==> config.mk <==
export PLATFORM = asap7
export DESIGN_NAME = muldiv_iter
export DESIGN_NICKNAME = d
export VERILOG_FILES = /design/src/rtl/muldiv_iter.sv
export SDC_FILE = /design/constraint.sdc
export NUM_CORES = 1
export LEC_CHECK = 0
export ABC_AREA = 1
export ABC_CLOCK_PERIOD_IN_PS = 420
export BUFFER_PORTS_ARGS = -buffer_cell BUFx4_ASAP7_75t_R
export CORE_MARGIN = 1
export CORE_UTILIZATION = 30
export CORNER = BC
export DETAILED_ROUTE_END_ITERATION = 8
export GPL_TIMING_DRIVEN = 0
export PLACE_DENSITY_LB_ADDON = 0.2
export SLEW_MARGIN = 20
export SYNTH_ARGS = -nofsm -noshare
export SYNTH_HDL_FRONTEND = slang
export SYNTH_SLANG_ARGS = --single-unit
export TNS_END_PERCENT = 20
==> constraint.sdc <==
# times in ps, capacitances in fF
create_clock -name SYS_clk -period 420 [get_ports SYS_clk]
set_input_delay 42 -clock SYS_clk [delete_from_list [all_inputs] [get_ports SYS_clk]]
set_output_delay 42 -clock SYS_clk [all_outputs]
set_load 2 [all_outputs]
==> src/rtl/muldiv_iter.sv <==
// Iterative RISC-V M-extension unit: shift-add multiply and restoring divide sharing one counter.
// Latency: ITER=1 result N=XLEN/ITER_PER_CYCLE clocks after accept; div-by-0/overflow next clock.
// Backpressure: req_ready only in IDLE; result held stable in DONE until rsp_ready (flush kills it).
// Optional: define MULDIV_EARLY_OUT_EN for single-cycle zero-operand / small-dividend shortcuts.
module muldiv_iter #(
  parameter int XLEN           = 32,
  parameter int ITER_PER_CYCLE = 1,
  parameter int TAG_W          = 5
) (
  input  logic             SYS_clk,
  input  logic             SYS_reset_n,
  input  logic             flush,
  input  logic             req_valid,
  output logic             req_ready,
  input  logic [2:0]       req_op,
  input  logic [XLEN-1:0]  req_rs1,
  input  logic [XLEN-1:0]  req_rs2,
  input  logic [TAG_W-1:0] req_tag,
  output logic             rsp_valid,
  input  logic             rsp_ready,
  output logic [XLEN-1:0]  rsp_data,
  output logic [TAG_W-1:0] rsp_tag,
  output logic             busy
);

  localparam int N  = XLEN / ITER_PER_CYCLE;
  localparam int CW = $clog2(N);
  localparam logic [CW-1:0]   LAST    = CW'(N - 1);
  localparam logic [CW-1:0]   CNT_ONE = CW'(1);
  localparam logic [XLEN-1:0] MIN_NEG = {1'b1, {(XLEN-1){1'b0}}};

  typedef enum logic [1:0] {S_IDLE, S_CALC, S_DONE} state_t;

  state_t state_q, state_d;

  // Operation context captured at accept.
  logic [2:0]      op_q;
  logic            neg_q_q;   // product / quotient sign
  logic            neg_r_q;   // remainder sign (dividend sign)
  logic [XLEN:0]   acc_hi_q;  // product high half / partial remainder
  logic [XLEN-1:0] acc_lo_q;  // multiplier, product low half / dividend, quotient
  logic [XLEN-1:0] b_mag_q;   // multiplicand / divisor magnitude
  logic [CW-1:0]   cnt_q;

  logic            accept;
  logic            in_sgn_a, in_sgn_b, in_a_neg, in_b_neg;
  logic [XLEN-1:0] in_a_mag, in_b_mag;
  logic            spec_hit;
  logic [XLEN-1:0] spec_data;

  logic [XLEN:0]     step_hi;
  logic [XLEN-1:0]   step_lo;
  logic [XLEN:0]     sum_v, diff_v;
  logic [2*XLEN-1:0] prod_v;
  logic [XLEN-1:0]   quo_v, rem_v, fin_data;

  assign accept = req_valid && req_ready;

  // Operand decode: signedness per funct3, magnitudes, and single-cycle special results.
  always_comb begin
    in_sgn_a  = req_op[2] ? ~req_op[0] : ~(req_op[1] & req_op[0]);
    in_sgn_b  = req_op[2] ? ~req_op[0] : ~req_op[1];
    in_a_neg  = in_sgn_a & req_rs1[XLEN-1];
    in_b_neg  = in_sgn_b & req_rs2[XLEN-1];
    in_a_mag  = in_a_neg ? -req_rs1 : req_rs1;
    in_b_mag  = in_b_neg ? -req_rs2 : req_rs2;
    spec_hit  = 1'b0;
    spec_data = '0;
    if (req_op[2] && (req_rs2 == '0)) begin
      spec_hit  = 1'b1;
      spec_data = req_op[1] ? req_rs1 : '1;
    end else if (req_op[2] && !req_op[0] && (req_rs1 == MIN_NEG) && (req_rs2 == '1)) begin
      spec_hit  = 1'b1;
      spec_data = req_op[1] ? '0 : MIN_NEG;
    end
`ifdef MULDIV_EARLY_OUT_EN
    else if (!req_op[2] && ((req_rs1 == '0) || (req_rs2 == '0))) begin
      spec_hit  = 1'b1;
      spec_data = '0;
    end else if (req_op[2] && (in_a_mag < in_b_mag)) begin
      spec_hit  = 1'b1;
      spec_data = req_op[1] ? req_rs1 : '0;
    end
`endif
  end

  // ITER_PER_CYCLE radix-2 steps: shift-add for multiply, restoring subtract for divide.
  always_comb begin
    step_hi = acc_hi_q;
    step_lo = acc_lo_q;
    sum_v   = '0;
    diff_v  = '0;
    for (int i = 0; i < ITER_PER_CYCLE; i++) begin
      if (op_q[2]) begin
        step_hi = {step_hi[XLEN-1:0], step_lo[XLEN-1]};
        step_lo = {step_lo[XLEN-2:0], 1'b0};
        diff_v  = step_hi - {1'b0, b_mag_q};
        if (!diff_v[XLEN]) begin
          step_hi    = diff_v;
          step_lo[0] = 1'b1;
        end
      end else begin
        sum_v   = {1'b0, step_hi[XLEN-1:0]} + {1'b0, (step_lo[0] ? b_mag_q : {XLEN{1'b0}})};
        step_lo = {sum_v[0], step_lo[XLEN-1:1]};
        step_hi = {1'b0, sum_v[XLEN:1]};
      end
    end
  end

  // Sign correction and result selection from the final step outputs.
  always_comb begin
    prod_v = {step_hi[XLEN-1:0], step_lo};
    if (neg_q_q) prod_v = -prod_v;
    quo_v = neg_q_q ? -step_lo : step_lo;
    rem_v = neg_r_q ? -step_hi[XLEN-1:0] : step_hi[XLEN-1:0];
    if (op_q[2])
      fin_data = op_q[1] ? rem_v : quo_v;
    else
      fin_data = (op_q[1:0] == 2'b00) ? prod_v[XLEN-1:0] : prod_v[2*XLEN-1:XLEN];
  end

  // State register.
  always_ff @(posedge SYS_clk or negedge SYS_reset_n) begin
    if (!SYS_reset_n) state_q <= S_IDLE;
    else              state_q <= state_d;
  end

  // Next-state and handshake outputs; flush forces IDLE from anywhere.
  always_comb begin
    state_d   = state_q;
    req_ready = 1'b0;
    rsp_valid = 1'b0;
    busy      = (state_q != S_IDLE);
    case (state_q)
      S_IDLE: begin
        req_ready = !flush;
        if (accept) state_d = spec_hit ? S_DONE : S_CALC;
      end
      S_CALC: begin
        if (cnt_q == LAST) state_d = S_DONE;
      end
      S_DONE: begin
        rsp_valid = 1'b1;
        if (rsp_ready) state_d = S_IDLE;
      end
      default: state_d = S_IDLE;
    endcase
    if (flush) state_d = S_IDLE;
  end

  // Datapath: capture at accept, iterate in CALC, load the result on the last step.
  always_ff @(posedge SYS_clk or negedge SYS_reset_n) begin
    if (!SYS_reset_n) begin
      op_q     <= '0;
      neg_q_q  <= 1'b0;
      neg_r_q  <= 1'b0;
      acc_hi_q <= '0;
      acc_lo_q <= '0;
      b_mag_q  <= '0;
      cnt_q    <= '0;
      rsp_data <= '0;
      rsp_tag  <= '0;
    end else if (accept) begin
      op_q     <= req_op;
      neg_q_q  <= in_a_neg ^ in_b_neg;
      neg_r_q  <= in_a_neg;
      acc_hi_q <= '0;
      acc_lo_q <= in_a_mag;
      b_mag_q  <= in_b_mag;
      cnt_q    <= '0;
      rsp_tag  <= req_tag;
      if (spec_hit) rsp_data <= spec_data;
    end else if ((state_q == S_CALC) && !flush) begin
      acc_hi_q <= step_hi;
      acc_lo_q <= step_lo;
      cnt_q    <= cnt_q + CNT_ONE;
      if (cnt_q == LAST) rsp_data <= fin_data;
    end
  end

endmodule

==> impl_results.md, run 1 <==
- Status: finished with violations
- Failing checks: setup timing
- Synth Flop Type: DFFASRHQNx1
- Remaining DRCs: 0
- Avg WL per Cell: 3.00 um
- Post-synth top area cell: DFFASRHQNx1
- Leak pwr: 242 nW
- Pre-CTS WS: -87.0 ps
- Worst Path Arrival: 497 ps
- Clk sinks: 145
- Sequential fraction of the synthesis area: 17.6%
- Row cnt: 119
- CTS buffer count: 17
- GRT Residual Overflow: 0
- Nets: 3339
- Top-area cell type share of the netlist area: 17.6%
- M4 GRT Util: 3.32%
- Max VDD drop: 0.00914 V
- Final setup violation count: 30
- Vias in the first global route: 22.9k
- Syn Inst Count: 2768
- CTS tree: built
- Endpoints failing hold: 0
- Clock slew seen by the registers of the worst setup and hold paths: 13 ps
- First-pass GRT wire length: 15000 um
- Share of cells above drive strength 1: 34.5%
- Top-count cell post-synth: NOR2x1
- Die Footprint: 1170 um^2
- Buffers on Ports: 115
- Dpl cell area: 340 um^2
- GPL Wtd Cong: 0.634
- Maximum root-to-sink buffer count: 2
- Via count: 26.6k
- Synth unique cells: 46
- Max Cap Violations: 0
- Register bit total from synthesis: 145
- Core area: 1030 um^2
- Crit start category: register
- Die X: 34.2 um
- Worst skew pair latency: 67 ps
- FMAX: 2.23 GHz
- Busiest grt layer: M2
- Async SR Flop Fraction: 100%
- CP endpoint kind: register
- Synth Warn #: 1
- Worst hold path type: input port to register
- Worst Slack Setup Final: -28.0 ps
- Worst setup path class: register to register
- Die height: 34.2 um
- Max FO, Critical Path: 8
- All-Layer GR Usage: 10.8%
- Avg Synthesized Cell Area: 0.113 um^2
- Initial DRC Count: 342
- P per Cell Area: 22600 nW/um^2
- Grt M3 use: 21.9%
- Root Buffer: BUFx8
- Post-Syn Area: 311 um^2
- Worst Skew: 10.8 ps
- Worst Path Required: 469 ps
- Avg Vias per Cell: 7.44
- Slew @ Worst Pin: 142 ps
- RSZ-0062 raised after global routing: yes
- Area Growth Syn to Fin: 19.8%
- Rel. slew slack: 55.6%
- Routed Antenna Nets: 0
- Commonest cells in the netlist: NOR2x1, INVx1, AOI21x1
- DR pass1 iterations: 4
- M2 Track Usage GR: 25.6%
- Num ports: 117
- Final Max Slew Viols: 0
- Starting Density: 30.1%
- CTS H-Tree Depth: 4
- Fin crit period: 448 ps
- Total wire length: 10700 um
- Post-DP HPWL: 8840 um
- Top cells by area, synth: DFFASRHQNx1, AOI21x1, NOR2x1
- Final cycle utilization of the critical path: 107%
- Pin count of the biggest net entering global routing: 55
- Antenna Cells: 0
- Finished Cell Area: 373 um^2
## metrics by stage
| stage | setup TNS [ps] | cells | hold slack, ps | util [%] | power, W |
|---|---|---|---|---|---|
| finish | -602 | 3571 | 7.89 | 36.1 | 0.00842 |
| global route | -827 | 3571 | 5.58 | 36.1 | 0.00868 |
| CTS | -296 | 3516 | 0.928 | 35.4 | 0.00812 |
| detailed placement | -2169 | 3328 | 39.4 | 32.8 | 0.00678 |
| global placement | -2183 | 3325 | 39.2 | 32.7 | 0.00677 |
| floorplan | -62.3 | 2912 | 25.1 | - | 0.00593 |
## worst max-delay path: stages, from the launching register on
cell,delay (ps)
DFFASRHQNx1,60
BUFx3,23
NAND2x2,11
AOI21x1,13
AOI21x1,16
OAI21x1,14
AOI21x1,24
BUFx3,20
NAND3x1,10
NAND2x1,17
BUFx6f,21
OAI21x1,10
OAI21x1,25
BUFx6f,20
INVx2,5
NAND2x1,12
NOR2x2,12
NAND2x2,17
NOR2x2,14
AO21x2,23
XOR2x2,22
NOR2x1,10
OAI21x1,10
AOI21x1,10
## per-layer routing
metal	share of wire [%]	wire [um]
M4	8.8	946
M7	0.065	7
M2	41	4390
M6	0	0
M5	1.4	149
M3	49	5210
## area by class of cell
cell class | instances | area [um^2]
fill | 5525 | 661
inverter | 361 | 16.6
buffer | 124 | 10.7
multi-input combinational | 2136 | 234
tap | 298 | 8.69
clock buffer | 17 | 5.31
sequential | 145 | 55.0
clock inverter | 15 | 4.30
timing repair buffer | 330 | 32.0
tie | 145 | 6.34
## where the power goes
group | switching (W) | internal (W)
sequential | 0.000138 | 0.000623
clock | 0.000324 | 0.000406
combinational | 0.00408 | 0.00285
total | 0.00454 | 0.00388
## cells in the final DEF, fill, tap and decap left out, drive strengths merged, types with 70 or more instances in the layout
cell type and instances:
AOI21 289, OA21 83, XOR2 158, AO21 232
AND2 182, DFFASRHQN 145, NAND2 299, OAI21 215
TIEHI 145, AND3 70, INV 364, NOR2 383
BUF 471
## kinds of logic after synthesis
group | share of synthesized area [%]
compound gates | 32.1
simple gates | 31.3
flops | 17.6
buf+inv | 8.46
xor+xnor | 10.4
other cells | 0.0140
fa+ha+maj | 0.131
## sequential cells by signal, summed over array words and instances (netlist names)
register and count:
rsp_tag 5, cnt_q 5, acc_lo_q 32, neg_r_q 1
acc_hi_q 32, op_q 3, rsp_data 32, neg_q_q 1
b_mag_q 32, state_q 2
## timing repair
item	CTS	global route
pin swaps	98	75
cloned	1	0
hold buffers	19	0
hold endpoints to repair	51	0
resized for setup	53	46
endpoints found under the setup margin	32	32
setup buffers	136	56
## final timing paths
| check | from | slack [ps] | cells after the start | endpoint |
|---|---|---|---|---|
| worst max register to register | b_mag_q[22]$_DFFE_PN0P_ | -28 | 23 | rsp_data[12]$_DFFE_PN0P_ |
| worst min register to register | rsp_data[1]$_DFFE_PN0P_ | 39 | 1 | rsp_data[1]$_DFFE_PN0P_ |
| worst max-delay path | b_mag_q[22]$_DFFE_PN0P_ | -28 | 23 | rsp_data[12]$_DFFE_PN0P_ |
| min in group asynchronous | SYS_reset_n | 21 | 4 | rsp_data[27]$_DFFE_PN0P_ |
| max in group asynchronous | SYS_reset_n | 246 | 6 | acc_hi_q[8]$_DFFE_PN0P_ |
| worst min-delay path | req_op[0] | 8 | 3 | op_q[0]$_DFFE_PN0P_ |
Power figures use the tool's default switching activity.
==> run 2, diff against run 1 <==
--- a/config.mk
+++ b/config.mk
@@ -6,7 +6,7 @@
 export NUM_CORES = 1
 export LEC_CHECK = 0
 export ABC_AREA = 1
-export ABC_CLOCK_PERIOD_IN_PS = 420
+export ABC_CLOCK_PERIOD_IN_PS = 460
 export BUFFER_PORTS_ARGS = -buffer_cell BUFx4_ASAP7_75t_R
 export CORE_MARGIN = 1
 export CORE_UTILIZATION = 30
==> constraint.sdc (replaced) <==
# times in ps, capacitances in fF
create_clock -name SYS_clk -period 460 [get_ports SYS_clk]
set_input_delay 46 -clock SYS_clk [delete_from_list [all_inputs] [get_ports SYS_clk]]
set_output_delay 46 -clock SYS_clk [all_outputs]
set_load 2 [all_outputs]
==> run 2 against run 1 <==
Compared with the run above:
- the flow now finishes without violations
- clock power is 9.6% lower
- non-clock buffer count is 30 lower
- first-iteration DRC count is 7.3% higher
- via count is 1.7% lower
- sequential power is 9.2% lower
- final area is 1.3% lower
- critical path depth is 2 lower
- total power is 9.6% lower
- clock skew is 1.4 ps higher
- flip-flop and latch count stayed put
- final cell count is 0.84% lower
- largest power group unchanged
==> impl_results.md, run 2 (same netlist as run 1, synthesis figures left out) <==
- Combinational fraction of design power: 82.2% (about the same)
- Max FO, Critical Path: 10 (+2)
- Commonest cells after routing, fill and taps aside: NOR2x1, INVx1, AOI21x1
- Maximum root-to-sink buffer count: 2 (unchanged)
- CTS tree: built
- Final Max Slew Viols: 0 (unchanged)
- Initial DRC Count: 367 (+7.3%)
- Avg WL per Cell: 3.02 um (+0.70%)
- Worst hold path type: input port to register
- Antenna Cells: 0 (unchanged)
- Routed Antenna Nets: 0 (unchanged)
- CP endpoint kind: register
- Avg Vias per Cell: 7.38 (-0.82%)
- Switching part of the total: 53.6% (-0.28 points)
- Slew @ Worst Pin: 152 ps (+10.5 ps)
- Nets: 3309 (-0.90%)
- Status: completed
- Total wire length: 10700 um (-0.15%)
- Worst setup path class: register to register
- Final setup violation count: 0 (-100%)
- Seq pwr share: 9.1% (about the same)
- Dpl cells: 3328 (unchanged)
- Endpoints failing hold: 0 (unchanged)
- Row cnt: 119 (unchanged)
- R2r setup slk: 7 ps (+35 ps)
- DR pass1 iterations: 4 (unchanged)
- Root Buffer: BUFx8
- Core area: 1030 um^2 (unchanged)
- Starting Density: 30.1% (unchanged)
- Clock slew seen by the registers of the worst setup and hold paths: 11 ps (-2 ps)
- FMAX: 2.21 GHz (-1.0%)
- Leak pwr: 238 nW (-1.4%)
- P per Cell Area: 20700 nW/um^2 (-8.4%)
- Buffers on Ports: 115 (unchanged)
- Non-filler cells, final: 3541 (-0.84%)
- Pin count of the biggest net entering global routing: 56 (+1.8%)
- Worst skew pair latency: 69 ps (+2 ps)
- RSZ-0062 raised after global routing: yes
- Num ports: 117 (unchanged)
- GPL Wtd Cong: 0.628 (-1.0%)
- Die height: 34.2 um (unchanged)
- Post-DP HPWL: 8880 um (+0.45%)
- First-pass GRT wire length: 15000 um (about the same)
- Fin crit period: 453 ps (+4.61 ps)
- Remaining DRCs: 0 (unchanged)
- Die X: 34.2 um (unchanged)
- Worst Path Arrival: 498 ps (about the same)
- CTS buffer count: 17 (unchanged)
- CTS H-Tree Depth: 4 (unchanged)
- Worst Slack Setup Final: 7.44 ps (+35.4 ps)
- Share of cells above drive strength 1: 32.9% (-1.6 points)
- Rel. slew slack: 52.3% (-3.3 points)
- GRT Residual Overflow: 0 (unchanged)
- Clk sinks: 145 (unchanged)
- TNS Setup: 0 ps (+602 ps)
- Vias in the first global route: 22.6k (-1.3%)
- Internal cell power: 0.00353 W (-9.0%)
- Max Cap Violations: 0 (unchanged)
- Max VDD drop: 0.00823 V (-10%)
- Final cycle utilization of the critical path: 98.4% (-8.3 points)
- Clock share of power: 8.7% (about the same)
- Fill count: 5584 (+1.1%)
- Worst Skew: 12.2 ps (+1.39 ps)
- Die Footprint: 1170 um^2 (unchanged)
- All-Layer GR Usage: 10.8% (about the same)
- Pre-CTS WS: -76.6 ps (+10.5 ps)
- Psw: 0.00408 W (-10%)
- Via count: 26.1k (-1.7%)
- Most common cell after layout, fill and taps aside: NOR2x1
- Crit start category: register
- Worst Path Required: 505 ps (+36 ps)
- Area Growth Syn to Fin: 18.2%
## run 2: final cells by class
cell class	count	area, um^2	share of cell area, %
Multi-Input combinational cell	2136	233	63.2
Sequential cell	145	55.0	14.9
Timing Repair Buffer	301	29.9	8.11
Inverter	361	16.4	4.46
Buffer	123	10.6	2.89
Tap cell	298	8.69	2.36
Tie cell	145	6.34	1.72
Clock buffer	20	5.89	1.60
Clock inverter	12	2.57	0.697
## run 2: metrics by stage
stage               hold slack (ps)  cell area [um^2]  utilization (%)  total power (W)
global placement               39.2               338             32.7          0.00617
floorplan                      29.1               318                -          0.00540
finish                         9.82               368             35.6          0.00761
global route                   5.99               368             35.6          0.00786
CTS                           0.586               358             34.6          0.00719
detailed placement             39.7               339             32.8          0.00617
## run 2: routing by layer
layer  global-route usage, %  wire, um  up-vias
M4                      3.02       922      117
M2                      26.0      4410    15000
M1                         -         -     9776
M7                         0         0        -
M5                      1.46       161        0
M3                      21.7      5190     1228
M6                         0         0        0
## run 2: worst max-delay path, stage by stage (launching register included)
cell and delay (ps):
DFFASRHQNx1 59, XOR2x2 39, NOR2x2 14, AOI21x1 16, OAI21x1 14, AOI21x1 19, BUFx3 22, NAND3x1 11
NAND2x1 20, BUFx6f 20, BUFx12f 17, AOI21x1 9, AOI21x1 17, NOR2x1 14, NAND2x1 15, OAI21x1 12
NAND2x2 21, NOR2x2 20, XOR2x2 26, OAI21x1 10, NAND2x1 11, AOI21x1 10
## run 2: final timing paths
check | to | cells after the start | startpoint
max | rsp_data[13]$_DFFE_PN0P_ | 21 | b_mag_q[22]$_DFFE_PN0P_
min | rsp_tag[4]$_DFFE_PN0P_ | 3 | req_tag[4]
max reg2reg | rsp_data[13]$_DFFE_PN0P_ | 21 | b_mag_q[22]$_DFFE_PN0P_
min reg2reg | rsp_data[1]$_DFFE_PN0P_ | 1 | rsp_data[1]$_DFFE_PN0P_
max in group asynchronous | b_mag_q[9]$_DFFE_PN0P_ | 4 | SYS_reset_n
min in group asynchronous | rsp_data[13]$_DFFE_PN0P_ | 3 | SYS_reset_n
## run 2: timing repair
action / 4_1_cts / 5_1_grt
endpoints found under the hold margin: 39 / 0
resized for setup: 35 / 44
gates cloned: 1 / 1
pin swaps: 55 / 81
setup buffers: 77 / 87
setup endpoints to repair: 31 / 27
hold buffers: 17 / 0
## run 2: power groups by stage
stage               registers (W)  clock network (W)  logic, W
floorplan                0.000702                  0   0.00469
global placement         0.000737                  0   0.00543
detailed placement       0.000734                  0   0.00544
CTS                      0.000711           0.000669   0.00581
global route             0.000699           0.000683   0.00647
finish                   0.000692           0.000660   0.00626
==> run 3, diff against run 2 <==
--- a/config.mk
+++ b/config.mk
@@ -11,6 +11,7 @@
 export CORE_MARGIN = 1
 export CORE_UTILIZATION = 30
 export CORNER = BC
+export CTS_BUF_LIST = BUFx16f_ASAP7_75t_R
 export DETAILED_ROUTE_END_ITERATION = 8
 export GPL_TIMING_DRIVEN = 0
 export PLACE_DENSITY_LB_ADDON = 0.2
==> run 3 against run 2 <==
Compared with the run above:
- sequential power is essentially flat
- sequential share of layout area is essentially flat
- total power shrank 0.21%
- critical path type unchanged
- critical path depth grew 2
- clock-buffer cell count shrank 3
- global-route usage is essentially flat
- largest cell class unchanged
- worst hold slack gained 1.8 ps
- via count grew 1.0%
- critical endpoint is now rsp_data[29]$_DFFE_PN0P_
- non-clock buffer count shrank 1
- clock power shrank 3.9%
==> impl_results.md, run 3 (same netlist as run 1, synthesis figures left out) <==
- Dpl cell area: 339 um^2 (unchanged)
- Clk sinks: 145 (unchanged)
- Worst setup path class: register to register
- Worst hold path type: input port to register
- Internal cell power: 0.00352 W (-0.25%)
- Die X: 34.2 um (unchanged)
- Maximum root-to-sink buffer count: 2 (unchanged)
- Remaining DRCs: 0 (unchanged)
- Most common cell after layout, fill and taps aside: NOR2x1
- CTS H-Tree Depth: 4 (unchanged)
- Psw: 0.00408 W (-0.17%)
- Max VDD drop: 0.00785 V (-4.6%)
- Reg2Reg Launch Point: b_mag_q[22]$_DFFE_PN0P_
- Worst skew pair latency: 60 ps (-9 ps)
- Pin count of the biggest net entering global routing: 56 (unchanged)
- Final hold slack: 11.7 ps (+1.85 ps)
- Num ports: 117 (unchanged)
- Reg2Reg Depth: 23 (+9.5%)
- CP endpoint kind: register
- Worst Skew: 15.1 ps (+2.93 ps)
- GRT Residual Overflow: 0 (unchanged)
- Via count: 26.4k (+1.0%)
- CTS tree: built
- Crit start category: register
- R2r setup slk: 4 ps (-4 ps)
- Finished Cell Area: 368 um^2 (-0.11%)
- Starting Density: 30.1% (unchanged)
- All-Layer GR Usage: 10.8% (about the same)
- Clock slew seen by the registers of the worst setup and hold paths: 11 ps (about the same)
- Clock share of power: 8.3% (-0.4 points)
- Fin crit period: 456 ps (+3.92 ps)
- Endpoints failing hold: 0 (unchanged)
- Fill count: 5619 (+0.63%)
- Nets: 3308 (-0.030%)
- Antenna Cells: 0 (unchanged)
- Row cnt: 119 (unchanged)
- Worst Hold Depth: 2 (-1)
- Commonest cells after routing, fill and taps aside: NOR2x1, INVx1, AOI21x1
- Worst setup endpoint: rsp_data[29]$_DFFE_PN0P_
- CTS buffer count: 17 (unchanged)
- Rel. slew slack: 52.6% (+0.27 points)
- Seq pwr share: 9.1% (about the same)
- Routed Antenna Nets: 0 (unchanged)
- Share of cells above drive strength 1: 32.9% (-0.082 points)
- Final cycle utilization of the critical path: 99.2% (+0.85 points)
- Vias in the first global route: 22.6k (-0.17%)
- Max FO, Critical Path: 5 (-5)
- Switching part of the total: 53.7% (about the same)
- Leak pwr: 238 nW (about the same)
- Die height: 34.2 um (unchanged)
- Status: completed
- Root Buffer: BUFx16f
- FMAX: 2.19 GHz (-0.86%)
- Multi-input logic area: 233 um^2 (about the same)
- Core area: 1030 um^2 (unchanged)
- P per Cell Area: 20700 nW/um^2 (-0.10%)
- Final Max Slew Viols: 0 (unchanged)
- Crit Reg-Reg Endpoint: rsp_data[29]$_DFFE_PN0P_
- GPL Wtd Cong: 0.628 (unchanged)
- Avg WL per Cell: 3.02 um (about the same)
- Worst Path Required: 493 ps (-12 ps)
- Initial DRC Count: 330 (-10%)
- Buffers on Ports: 115 (unchanged)
- Slew @ Worst Pin: 152 ps (-0.851 ps)
- Die Footprint: 1170 um^2 (unchanged)
- Max Cap Violations: 0 (unchanged)
- Register area: 55.0 um^2 (unchanged)
- Final setup violation count: 0 (unchanged)
- Post-DP HPWL: 8880 um (unchanged)
- DR pass1 iterations: 4 (unchanged)
- RSZ-0062 raised after global routing: yes
- Combinational fraction of design power: 82.5% (+0.3 points)
- Final core occ: 35.6% (-0.039 points)
- Avg Vias per Cell: 7.46 (+1.1%)
- First-pass GRT wire length: 15000 um (about the same)
- Critical Path Source: b_mag_q[22]$_DFFE_PN0P_
- Worst Path Arrival: 489 ps (-8 ps)
- Total wire length: 10700 um (about the same)
- Area Growth Syn to Fin: 18.1%
## run 3: cell count changes in the layout (fill, tap and decap cells not counted), moves of 2 or more
| cell | before | now |
|---|---|---|
| BUFx8 | 3 | 0 |
| BUFx3 | 161 | 171 |
| INVx2 | 29 | 31 |
| BUFx2 | 104 | 93 |
## run 3: through the flow
stage | total power, W | setup TNS (ps) | setup slack (ps) | instances
after floorplan | 0.00540 | 0 | 12.6 | 2912
after global placement | 0.00617 | -1524 | -75.0 | 3325
after detailed placement | 0.00617 | -1574 | -76.6 | 3328
after CTS | 0.00716 | 0 | 0.814 | 3446
after global routing | 0.00784 | -39.4 | -7.95 | 3540
final | 0.00760 | 0 | 3.52 | 3540
## run 3: what timing repair did
item / 4_1_cts / 5_1_grt
pin swaps: 57 / 87
setup buffers: 80 / 94
cloned: 1 / 1
endpoints found under the hold margin: 5 / 0
endpoints found under the setup margin: 31 / 26
resized for setup: 34 / 44
hold buffers: 5 / 0
## run 3: power groups by stage
stage | Sequential, W | Clock, W | Combinational (W)
6_report | 0.000694 | 0.000634 | 0.00627
5_1_grt | 0.000702 | 0.000657 | 0.00648
4_1_cts | 0.000712 | 0.000642 | 0.00581
3_5_place_dp | 0.000734 | 0 | 0.00544
3_3_place_gp | 0.000737 | 0 | 0.00543
2_1_floorplan | 0.000702 | 0 | 0.00469
## run 3: worst min path at each step
stage	start	end	slack, ps
final	req_rs2[0]	b_mag_q[0]$_DFFE_PN0P_	12
after global routing	req_op[0]	op_q[0]$_DFFE_PN0P_	10
after CTS	rsp_ready	state_q[1]$_DFFE_PN0P_	1
after detailed placement	rsp_data[1]$_DFFE_PN0P_	rsp_data[1]$_DFFE_PN0P_	40
after global placement	rsp_data[1]$_DFFE_PN0P_	rsp_data[1]$_DFFE_PN0P_	39
after floorplan	SYS_reset_n	acc_hi_q[0]$_DFFE_PN0P_	29
## run 3: routing by layer
metal	global-route usage [%]	up-vias	routed length (um)	part of all wire, %
M1	-	9774	-	-
M2	26.0	15200	4400	41
M3	21.7	1286	5200	49
M4	3.03	124	933	8.7
M5	1.48	4	151	1.4
M6	0	0	0	0
M7	0	-	0	0
## run 3: final cells by class
type | count | share of cell area [%]
buffer | 124 | 2.93
clock buffer | 17 | 1.48
clock inverter | 15 | 0.745
inverter | 361 | 4.46
multi-input combinational | 2136 | 63.3
sequential | 145 | 14.9
tap | 298 | 2.36
tie | 145 | 1.72
timing repair buffer | 299 | 8.09
## run 3: worst max-delay path: stages (launching register included)
cell and delay (ps):
DFFASRHQNx1 57, BUFx3 22, NAND2x1 14, AOI21x1 14
AOI21x1 18, OAI21x1 14, AOI21x1 17, BUFx3 21
NAND3x1 11, NAND2x1 20, BUFx6f 21, AOI21x1 9
AOI21x1 28, NOR2x2 22, NAND2x2 18, NOR2x2 14
NAND2x2 14, OAI21x1 12, BUFx6f 18, INVx2 5
NOR2x1 7, XOR2x2 20, AO21x1 17, AOI21x1 8
